===== src/rtl/lsu_access_ctrl.sv =====
// -----------------------------------------------------------------------------
// lsu_access_ctrl
//
// Load/store access controller in front of a 256-byte data memory with a
// combinational read and a falling-edge write. Accepts one request at a time
// over a valid/ready handshake. It computes the 8-bit effective address and
// performs exactly one memory access. It then returns load data, or store
// completion, over a valid/ready response handshake.
//
// Optional feature macro: LSU_POSTINC_EN
//   When defined, this adds a post-increment addressing mode.
//   The request selects it with req_postinc.
//   The updated base is returned on resp_base for base-register writeback.
//
// Parameters:
//   WAIT_STATES  extra ACCESS cycles before completion (0..15)
//
// Ports:
//   clk, rst                 clock, synchronous active-high reset
//   req_valid / req_ready    request handshake
//   req_store                1 = store, 0 = load
//   req_base, req_offset     address operands (added modulo 256)
//   req_wdata                store data
//   req_postinc              (LSU_POSTINC_EN) access at base, write back base+offset
//   resp_valid / resp_ready  response handshake
//   resp_rdata               load data (0 for stores)
//   resp_ea                  effective address used
//   resp_base                (LSU_POSTINC_EN) base-register writeback value
//   mem_ea, mem_result       memory address / write data
//   mem_en                   memory write enable
//   mem_data                 memory combinational read data
// -----------------------------------------------------------------------------
module lsu_access_ctrl #(
    parameter int WAIT_STATES = 0
) (
    input  logic       clk,
    input  logic       rst,
    input  logic       req_valid,
    output logic       req_ready,
    input  logic       req_store,
    input  logic [7:0] req_base,
    input  logic [7:0] req_offset,
    input  logic [7:0] req_wdata,
`ifdef LSU_POSTINC_EN
    input  logic       req_postinc,
`endif
    output logic       resp_valid,
    input  logic       resp_ready,
    output logic [7:0] resp_rdata,
    output logic [7:0] resp_ea,
`ifdef LSU_POSTINC_EN
    output logic [7:0] resp_base,
`endif
    output logic [7:0] mem_ea,
    output logic [7:0] mem_result,
    output logic       mem_en,
    input  logic [7:0] mem_data
);

    typedef enum logic [1:0] {
        ST_IDLE   = 2'd0,
        ST_ACCESS = 2'd1,
        ST_RESP   = 2'd2
    } state_t;

    state_t     state_reg;
    logic       op_reg;
    logic [7:0] ea_reg;
    logic [7:0] wdata_reg;
    logic [7:0] rdata_reg;
    logic [3:0] cnt_reg;
    logic       req_ready_reg;
    logic       resp_valid_reg;

    // The carry out of the 8-bit add is dropped, so addresses wrap modulo 256.
    logic [7:0] ea_sum;
    logic [7:0] ea_next;

`ifdef LSU_POSTINC_EN
    logic [7:0] base_reg;
    logic [7:0] base_next;

    always_comb begin
        ea_sum = req_base + req_offset;
        // Post-increment: the access uses the unmodified base.
        // The sum is returned as the new base value.
        ea_next   = req_postinc ? req_base : ea_sum;
        base_next = req_postinc ? ea_sum   : req_base;
    end

    assign resp_base = base_reg;
`else
    always_comb begin
        ea_sum  = req_base + req_offset;
        ea_next = ea_sum;
    end
`endif

    always_ff @(posedge clk) begin
        if (rst) begin
            state_reg      <= ST_IDLE;
            op_reg         <= 1'b0;
            ea_reg         <= 8'h00;
            wdata_reg      <= 8'h00;
            rdata_reg      <= 8'h00;
            cnt_reg        <= 4'd0;
            req_ready_reg  <= 1'b1;
            resp_valid_reg <= 1'b0;
`ifdef LSU_POSTINC_EN
            base_reg       <= 8'h00;
`endif
        end else begin
            case (state_reg)
                ST_IDLE: begin
                    if (req_valid) begin
                        op_reg        <= req_store;
                        ea_reg        <= ea_next;
                        wdata_reg     <= req_wdata;
                        cnt_reg       <= 4'(WAIT_STATES);
`ifdef LSU_POSTINC_EN
                        base_reg      <= base_next;
`endif
                        req_ready_reg <= 1'b0;
                        state_reg     <= ST_ACCESS;
                    end
                end
                ST_ACCESS: begin
                    if (cnt_reg != 4'd0) begin
                        cnt_reg <= cnt_reg - 4'd1;
                    end else begin
                        // The final ACCESS cycle captures load data.
                        // For a store, the write lands on this cycle's falling edge.
                        rdata_reg      <= op_reg ? 8'h00 : mem_data;
                        resp_valid_reg <= 1'b1;
                        state_reg      <= ST_RESP;
                    end
                end
                ST_RESP: begin
                    if (resp_ready) begin
                        resp_valid_reg <= 1'b0;
                        req_ready_reg  <= 1'b1;
                        state_reg      <= ST_IDLE;
                    end
                end
                default: begin
                    req_ready_reg  <= 1'b1;
                    resp_valid_reg <= 1'b0;
                    state_reg      <= ST_IDLE;
                end
            endcase
        end
    end

    assign req_ready  = req_ready_reg;
    assign resp_valid = resp_valid_reg;
    assign resp_rdata = rdata_reg;
    assign resp_ea    = ea_reg;

    // The address and write data come straight from the latched request.
    // They change only on the edge that enters ACCESS.
    // This keeps them stable across the falling-edge write.
    assign mem_ea     = ea_reg;
    assign mem_result = wdata_reg;

    // Decoded from registered state only, so the memory never sees a glitch.
    // This gives exactly one write-enable cycle per store.
    assign mem_en = (state_reg == ST_ACCESS) && op_reg && (cnt_reg == 4'd0);

endmodule


===== config.mk =====
export PLATFORM = asap7
export DESIGN_NAME = lsu_access_ctrl
export DESIGN_NICKNAME = d
export VERILOG_FILES = /design/src/rtl/lsu_access_ctrl.sv
export SDC_FILE = /design/constraint.sdc
export NUM_CORES = 1
export LEC_CHECK = 0
export BUFFER_PORTS_ARGS = -buffer_cell BUFx2_ASAP7_75t_R
export CORE_ASPECT_RATIO = 1.4
export CORE_MARGIN = 2
export CORE_UTILIZATION = 25
export CORNER = BC
export DETAILED_ROUTE_END_ITERATION = 7
export PLACE_DENSITY_LB_ADDON = 0.3
export SYNTH_ARGS = -nofsm -noshare
export SYNTH_HDL_FRONTEND = slang
export SYNTH_SLANG_ARGS = --single-unit

===== constraint.sdc =====
# times in ps, capacitances in fF
create_clock -name clk -period 329 [get_ports clk]
set_input_delay 32.9 -clock clk [delete_from_list [all_inputs] [get_ports clk]]
set_output_delay 32.9 -clock clk [all_outputs]
set_load 2 [all_outputs]

# [After elaboration in Yosys (flattened, before gate mapping)]
# Cells that the tools add are included.
[classes] add_sub_neg=2 n_eq_ne=6 bitwise=3 reduce_logical=12 mux=14
[ops] operator="3-bit AND reduction" count=4
[ops] operator="8-bit adder" count=1
[ops] operator="4-bit 2-to-1 mux" count=2
[ops] operator="8-bit 2-to-1 mux" count=1
[ops] operator="2-bit inequality test (second input constant)" count=4
[ops] operator="4-bit one-hot mux with 2 select lines" count=1
[ops] operator="2-bit 2-to-1 mux" count=3
[ops] operator="1-bit one-hot mux with 3 select lines" count=2
[ops] operator="2-bit one-hot mux with 3 select lines" count=1
[ops] operator="4-bit zero test" count=1
[ops] operator="1-bit 2-to-1 mux" count=4
[ops] operator="2-bit AND reduction" count=2
[ops] operator="4-bit nonzero test" count=1
[ops] operator="4-bit by 1-bit subtractor with 4-bit output (second input constant)" count=1
[ops] operator="1-bit inverter" count=3
[ops] operator="2-bit by 1-bit == test with 1-bit output (second input constant)" count=1
[ops] operator="2-bit == test (second input constant)" count=1
[ops] operator="1-bit logical AND" count=2
[ops] operator="2-bit zero test" count=1
[ops] operator="2-bit nonzero test" count=1
[totals] output_inout_bits=35 word_cells=45 in_bits=37 regBits=33

# [Longest topological paths before layout]
# Gate-level depths: netlist (run 1).
[depth] depth_word=3 ltp_mapped=7 depth_no_buf=7

# [Worst setup path before layout (run 1)]
# Ideal clock, no wire load.
[synth_path] kind="input port to flip-flop" start="in req_base[0]" end="reg ea_reg[6] (netlist: mem_ea[6])" cell_stages=7 arrival_ps=156.7 setup_slack_ps=163.4 required_time_ps=320.2 path_cell_list="AND2x2 FAx1 INVx1 AO21x1 AO221x1 AND5x1 OR3x2"
[synth_between] elab_chain_len=1
[synth_lines] item="start: declaration" line="41" rtl="input logic [7:0] req_base,"
[synth_lines] item="8-bit adder" line="94" rtl="ea_sum = req_base + req_offset;"
[synth_lines] item="end signal: assignment" line="117" rtl="ea_reg <= ea_next;"
[synth_lines] item="end: declaration" line="68" rtl="logic [7:0] ea_reg;"
# No other way between the ends.
# A chain may end at the register's enable or synchronous reset.

# [Worst setup path in the final report (run 1)]
[layout_path] start="reg state_reg[0]" end="out mem_en"
[layout_between] elab_chain_len=3
[layout_lines] item="start: declaration" line="66" rtl="state_t state_reg;"
[layout_lines] item="start signal: assignment" line="101" rtl="state_reg <= ST_IDLE;"
[layout_lines] item="start signal: assignment" line="124" rtl="state_reg <= ST_ACCESS;"
[layout_lines] item="start signal: assignment" line="135" rtl="state_reg <= ST_RESP;"
[layout_lines] item="2-bit by 1-bit == test with 1-bit output" line="167" rtl="assign mem_en = (state_reg == ST_ACCESS) && op_reg && (cnt_reg == 4'd0);"
[layout_lines] item="1-bit logical AND (2 in a row)" line="167"
[layout_lines] item="end: declaration" line="56" rtl="output logic mem_en,"
# No other way between the ends.

==> results_dict.tcl, run 1 <==
set metrics [dict create \
    wire_per_inst_um 1.652 \
    path_cells "INVx1, AND2x2, NAND2x1, NOR2x1, BUFx2" \
    core_area_um2 98.43 \
    synth_cells 204 \
    final_cells 351 \
    drv_cap 0 \
    layout-drive-gt1-share_pct 50.57 \
    synthTopCellsByArea "DFFHQNx1 37%, OA211x2 6.3%, INVx1 6.1%" \
    die_area_um2 201.3 \
    worstReg2RegStart "state_reg[1]" \
    ys_async_sr_fraction_pct 0 \
    slew_headroom_pct 58.81 \
    slowest_stage "DFFHQNx1" \
    rows 43 \
    crit_required_ps 296 \
    grt_start_max_net_pins 30 \
    path_class "reg -> out" \
    remaining_drc_errors 0 \
    ctsResizeCount 0 \
    viasPerCell 5.425 \
    synth.yosys.warnings 1 \
    report.final.setup_viol 0 \
    whs_path_depth 2 \
    globalRouteOverflowTotal 0 \
    cts_hold_buf 0 \
    drt_iter0_markers 62 \
    nFillCells 525 \
    die_y_um 16.01 \
    ir_drop_mv 2.401 \
    io_pins 72 \
    synth_largest_area_cell "DFFHQNx1" \
    cts_buffer_depth 2 \
    io_buffers 71 \
    layout_common_cells "72 x BUFx2, 36 x INVx1, 33 x DFFHQNx1" \
    min_path_type "in -> reg" \
    fp.dieW_um 12.58 \
    dr.pass1.iters 4 \
    skew_ps 2.067 \
    globalplace.congestion 0.5397 \
    run_status "finished clean" \
    synthDominantCellAreaShare_pct 37.37 \
    final.setup.tns_ps 0 \
    dr_wl_m3_um 263 \
    grt_pass1_vias 1836 \
    grt_pass1_wl_um 920 \
    layout_min_cycle_time_ps 236.5 \
    crit_family "simple AND/OR/NAND/NOR gates" \
    synth.avg_cell_area_um2 0.1262 \
    fmax_mhz 4228 \
    min-delay-start "mem_data[7]" \
    numCtsBuffers 5 \
    slowest_delay_ps 53 \
    htree_levels 2 \
    end_kind "primary output" \
    rsz0062_at_grt "false" \
    ant_nets 0 \
    rr_worst_depth 3 \
    max_slew.worst_pin.slew_ps 131.8 \
    wl_m2_um 207 \
    power.density_nw_per_um2 12400 \
    root_buffer "BUFx4" \
    finalHoldViolCount 0 \
    startpoint "state_reg[0]" \
    dp_hpwl_um 473.7 \
    cts_setup_buffers 0 \
    p_leak_nw 20.26 \
    final_nets 302 \
    synth_area_um2 25.75 \
    clock_latency_ps 40 \
    ys_seq_area_share_pct 37.37 \
    start_util_pct 26.16 \
    yosysUniqueCellTypes 33 \
    synth_top_flop_cell "DFFHQNx1" \
    design_area_um2 33.01 \
    cts_tree "built" \
    path_depth 5 \
    start_kind "flop" \
    cts_sinks 33 \
    synth-seq-cells 33 \
    num_vias 1904 \
    wl_m4_um 54 \
    utilization_pct 33.54 \
    syn_to_final_growth_pct 28.20 \
    track_usage_pct 3.533 \
    placedCellCount 343 \
    final.period_utilization_pct 71.88 \
    antennaDiodeCount 0 \
    dpl_cell_area_um2 31.96 \
    slew_violations 0 \
    path_buf_inv 2 \
    mappedNetlistNets 242 \
    wirelength_um 580 \
    cp_max_fo 11 \
    worstPathArrival_ps 204 \
    layout_commonest_cell "BUFx2" \
    cts.clk_slew.worst_paths_ps 15 \
]
[layout make-up]
cell class | instances | area (um2) | share of cell area (%)
clock buffers | 8 | 1.050 | 3.180
well taps | 86 | 2.508 | 7.597
repair buffers | 71 | 5.176 | 15.68
flip-flops and latches | 33 | 9.623 | 29.15
multi-input cells | 117 | 13.08 | 39.62
inverters | 36 | 1.575 | 4.770
[worst paths after layout]
check             endpoint  slack, ps
max                 mem_en         93
min          resp_rdata[7]          4
max reg2reg  mem_result[0]        141
min reg2reg     cnt_reg[3]         41
[worst register-to-register path, stage delays in order (launching register included)]
cell      delay [ps]
DFFHQNx1          57
NAND3x1           67
OR2x2             38
OA211x2           19
[where the power goes]
group / internal, mW / total [mW] / switching [mW]
Sequential: 0.168 / 0.174 / 0.00623
Combinational: 0.0544 / 0.104 / 0.0498
Clock: 0.0809 / 0.131 / 0.0504
Total: 0.303 / 0.409 / 0.106
[through the flow]
step,power [mW],hold WS (ps),worst slack [ps]
final,0.4093,4.132,92.51
after global routing,0.4226,2.576,82.98
after CTS,0.4145,3.278,90.19
after detailed placement,0.2848,40.44,110.7
after global placement,0.2846,40.48,112.1
after floorplan,0.2568,35.52,163.4
[cell usage after synthesis, types with 3 or more instances]
cell / number
OA21x2: 5
INVx1: 36
DFFHQNx1: 33
AND2x2: 6
BUFx2: 15
NOR2x1: 5
AO21x1: 8
XNOR2x2: 8
AOI21x1: 4
AND4x1: 4
OR2x2: 12
OA211x2: 14
MAJx2: 3
OR3x1: 9
AO32x1: 10
NAND2x1: 11
[kinds of logic after synthesis]
group                      after synthesis  synth area share (%)
and+or+nand+nor                         56                 21.06
buffers and inverters                   54                 11.83
xor gates and xnor gates                 9                 5.606
adders and majority gates                4                 2.322
AOI/OAI and AO/OA                       48                 21.80
DFF                                     33                 37.37
[routing by layer]
metal,vias up,global-route usage [%],part of all wire [%]
M7,-,0,0
M6,0,0,0
M5,0,2.431,9.5
M4,43,1.642,9.3
M3,109,6.753,45
M2,954,6.565,36
M1,798,-,-
(Power assumes the default switching activity.)
==> inputs of run 2 (changes only) <==
clock period = 250 ps   (was 329 ps; I/O delays follow)
==> results_dict.tcl, run 2 (synthesis gave the netlist of run 1 again) <==
set metrics [dict create \
    grt_pass1_vias 1852 \
    num_vias 1917 \
    min_path_type "in -> reg" \
    final.period_utilization_pct 91.45 \
    slew_headroom_pct 74.78 \
    dp_hpwl_um 484.5 \
    cts.clk_slew.worst_paths_ps 15 \
    wirelength_um 588 \
    power_frac_comb_pct 28.4 \
    io_buffers 71 \
    seq_power_share_pct 46.1 \
    path_class "reg -> out" \
    report.final.setup_viol 0 \
    power.density_nw_per_um2 14880 \
    run_status "finished clean" \
    globalplace.congestion 0.5444 \
    clock_latency_ps 40 \
    io_pins 72 \
    layout_common_cells "80 x BUFx2, 36 x INVx1, 33 x DFFHQNx1" \
    start_kind "flop" \
    startpoint "state_reg[0]" \
    min-delay-start "resp_ready" \
    layout_min_cycle_time_ps 228.6 \
    worstHoldEndpoint "state_reg[1]" \
    seq_area_um2 9.623 \
    fp.dieW_um 12.58 \
    ir_drop_mv 2.861 \
    ctsResizeCount 0 \
    root_buffer "BUFx4" \
    htree_levels 2 \
    p_sw_share_pct 28.04 \
    rr_worst_depth 4 \
    wire_per_inst_um 1.633 \
    core_area_um2 98.43 \
    skew_ps 1.921 \
    cts_setup_buffers 0 \
    rsz0062_at_grt "false" \
    die_y_um 16.01 \
    finalHoldViolCount 0 \
    viasPerCell 5.325 \
    dr.pass1.iters 4 \
    multi_input_area_um2 13.08 \
    utilization_pct 33.95 \
    track_usage_pct 3.522 \
    nFillCells 495 \
    slew_violations 0 \
    drv_cap 0 \
    antennaDiodeCount 0 \
    grt_pass1_wl_um 913 \
    cts_hold_buf 8 \
    cts_sinks 33 \
    dpl_cell_area_um2 32.13 \
    internal-power_uw 357.7 \
    final_nets 312 \
    r2r_setup_slack_ps 85 \
    cts_tree "built" \
    final.setup.tns_ps 0 \
    cp_max_fo 11 \
    cts_buffer_depth 2 \
    design_area_um2 33.42 \
    remaining_drc_errors 0 \
    fin_hold_ws_ps 3.566 \
    worstPathArrival_ps 204 \
    ant_nets 0 \
    worstReg2RegStart "state_reg[1]" \
    numCtsBuffers 5 \
    layout_commonest_cell "BUFx2" \
    rows 43 \
    fmax_mhz 4374 \
    layout-drive-gt1-share_pct 52.19 \
    clkPwrFrac_pct 25.5 \
    rr_endpoint "mem_ea[7]" \
    switching_power_uw 139.4 \
    globalRouteOverflowTotal 0 \
    max_slew.worst_pin.slew_ps 80.71 \
    end_kind "primary output" \
    design_power_total_uw 497.1 \
    die_area_um2 201.3 \
    syn_to_final_growth_pct 29.79 \
    whs_path_depth 3 \
    drt_iter0_markers 41 \
    crit_required_ps 225 \
    start_util_pct 26.16 \
    grt_start_max_net_pins 23 \
    p_leak_nw 20.38 \
]
[run 2: cell count changes in the layout (fill, tap and decap cells not counted), sizes merged]
cell	before	now
BUF	79	88
[run 2: power by group through the flow]
stage	clock network, mW	logic, mW	registers, mW
after floorplan	0	0.104	0.234
after global placement	0	0.140	0.236
after detailed placement	0	0.140	0.236
after CTS	0.130	0.143	0.229
after global routing	0.135	0.149	0.230
final	0.127	0.141	0.229
[run 2: worst max-delay path: stages, from the launching register on]
cell and delay, ps:
DFFHQNx1 53, INVx1 20, AND2x2 24, NAND2x1 34, NOR2x1 13, BUFx2 18
[run 2: layout make-up]
type	instances	share of cell area, %
Tap cell	86	7.504
Inverter	36	4.712
Multi-Input combinational cell	117	39.14
Sequential cell	33	28.80
Timing Repair Buffer	81	17.76
Clock buffer	7	2.094
[run 2: per-layer routing]
layer,share of wire [%],global-route usage [%],up-vias,wire [um]
M7,0,0,-,0
M2,35,6.183,949,204
M6,0,0,0,0
M3,46,6.724,106,268
M1,-,-,817,-
M5,10,2.647,0,61
M4,9.2,1.835,45,54
[run 2: worst max-delay path by stage]
stage,slack [ps],to,cells after the start
after floorplan,92,mem_ea[7],5
after global placement,65,mem_en,5
after detailed placement,64,resp_rdata[2],4
after CTS,20,mem_en,5
after global routing,10,mem_en,5
final,21,mem_en,5
[run 2: through the flow]
step	instances	setup WS, ps
6_report	360	21.39
2_1_floorplan	204	91.83
5_1_grt	360	9.665
3_5_place_dp	345	64.23
4_1_cts	360	20.46
3_3_place_gp	345	65.15
==> inputs of run 3 (changes only) <==
CORE_UTILIZATION = 51   (was 25)
==> results_dict.tcl, run 3 (synthesis gave the netlist of run 1 again) <==
set metrics [dict create \
    clkPwrFrac_pct 23.2 \
    cts.clk_slew.worst_paths_ps 22 \
    dp_hpwl_um 453.9 \
    globalplace.congestion 0.5080 \
    wl_m2_um 198 \
    cts_buffer_depth 2 \
    wl_m4_um 39 \
    drt_iter0_markers 52 \
    seq_power_share_pct 47.6 \
    layout_min_cycle_time_ps 222.5 \
    globalRouteOverflowTotal 0 \
    internal-power_uw 336.7 \
    finalHoldViolCount 0 \
    power.density_nw_per_um2 14720 \
    io_buffers 71 \
    remaining_drc_errors 0 \
    grt_pass1_vias 1863 \
    run_status "finished clean" \
    clock_latency_ps 37 \
    wirelength_um 554 \
    final_cells 334 \
    report.final.setup_viol 0 \
    dr.pass1.iters 3 \
    max_slew.worst_pin.slew_ps 123.1 \
    ctsResizeCount 0 \
    viasPerCell 5.889 \
    io_pins 72 \
    root_buffer "BUFx2" \
    slowest_delay_ps 55 \
    fmax_mhz 4495 \
    switching_power_uw 141.5 \
    wire_per_inst_um 1.659 \
    numCtsBuffers 5 \
    skew_ps 2.789 \
    syn_to_final_growth_pct 26.22 \
    final.period_utilization_pct 88.99 \
    placedCellCount 318 \
    rsz0062_at_grt "false" \
    track_usage_pct 5.496 \
    cp_max_fo 11 \
    path_cells "INVx1, AND2x2, NAND2x1, NOR2x1, BUFx2" \
    fp.dieW_um 10.01 \
    slowest_stage "DFFHQNx1" \
    die_y_um 12.41 \
    slew_headroom_pct 61.53 \
    grt_pass1_wl_um 882 \
    cts_tree "built" \
    ant_nets 0 \
    grt_start_max_net_pins 23 \
    antennaDiodeCount 0 \
    crit_required_ps 225 \
    layout_common_cells "85 x BUFx2, 36 x INVx1, 33 x DFFHQNx1" \
    path_class "reg -> out" \
    worstPathArrival_ps 197 \
    dr_wl_m3_um 274 \
    core_area_um2 48.11 \
    p_sw_share_pct 29.59 \
    layout_commonest_cell "BUFx2" \
    rows 30 \
    cts_sinks 33 \
    start_util_pct 53.51 \
    slew_violations 0 \
    final_nets 311 \
    cts_setup_buffers 0 \
    drv_cap 0 \
    die_area_um2 124.1 \
    power_frac_comb_pct 29.2 \
    layout-drive-gt1-share_pct 52.19 \
    htree_levels 2 \
    min_path_type "in -> reg" \
    num_vias 1967 \
    p_leak_nw 20.19 \
    end_kind "primary output" \
    start_kind "flop" \
    final.setup.tns_ps 0 \
    ir_drop_mv 2.609 \
]
[run 3: final timing paths]
check	start	to	slack (ps)	cells past startpoint
worst max-delay path	state_reg[0]	mem_en	28	5
worst min register to register	cnt_reg[3]	cnt_reg[3]	41	2
worst max register to register	state_reg[1]	mem_result[6]	67	3
worst min-delay path	resp_ready	state_reg[1]	6	3
[run 3: cell type report]
| type | count | area (um2) |
|---|---|---|
| Fill cell | 284 | 15.62 |
| Multi-Input combinational cell | 117 | 13.08 |
| Sequential cell | 33 | 9.623 |
| Timing Repair Buffer | 80 | 5.847 |
| Tap cell | 60 | 1.750 |
| Inverter | 36 | 1.575 |
| Clock buffer | 7 | 0.5540 |
| Clock inverter | 1 | 0.07290 |
[run 3: power by group through the flow]
stage	logic (mW)	registers, mW	clock network [mW]
after global routing	0.147	0.229	0.119
after detailed placement	0.138	0.236	0
after floorplan	0.104	0.234	0
after global placement	0.137	0.235	0
after CTS	0.141	0.228	0.113
final	0.140	0.228	0.111
[run 3: critical path, delay by kind of cell, from the launching register on]
kind	cells	cell delay [ps]
and+or+nand+nor	3	67
DFF	1	55
buffers and inverters	2	37
[run 3: timing repair]
item | 4_1_cts | 5_1_grt
endpoints found under the hold margin | 8 | 0
hold buffers | 8 | 0
endpoints found under the setup margin | 0 | 0
[run 3: through the flow]
| stage | hold slack (ps) | cell area (um2) | utilization (%) | total power [mW] | setup WS (ps) |
|---|---|---|---|---|---|
| CTS | 5.087 | 32.50 | 67.55 | 0.4819 | 25.29 |
| global route | 4.278 | 32.50 | 67.55 | 0.4940 | 17.56 |
| detailed placement | 39.50 | 31.29 | 65.03 | 0.3736 | 65.18 |
| finish | 6.317 | 32.50 | 67.55 | 0.4782 | 27.53 |
| global placement | 39.62 | 31.29 | 65.03 | 0.3726 | 68.31 |
| floorplan | 27.62 | 25.75 | - | 0.3380 | 91.83 |
[run 3: per-layer routing]
metal | up-vias | share of wire [%] | track usage [%]
M1 | 816 | - | -
M2 | 1008 | 36 | 9.546
M3 | 104 | 49 | 11.79
M4 | 39 | 7.0 | 2.393
M5 | 0 | 7.6 | 2.998
M6 | 0 | 0 | 0
M7 | - | 0 | 0
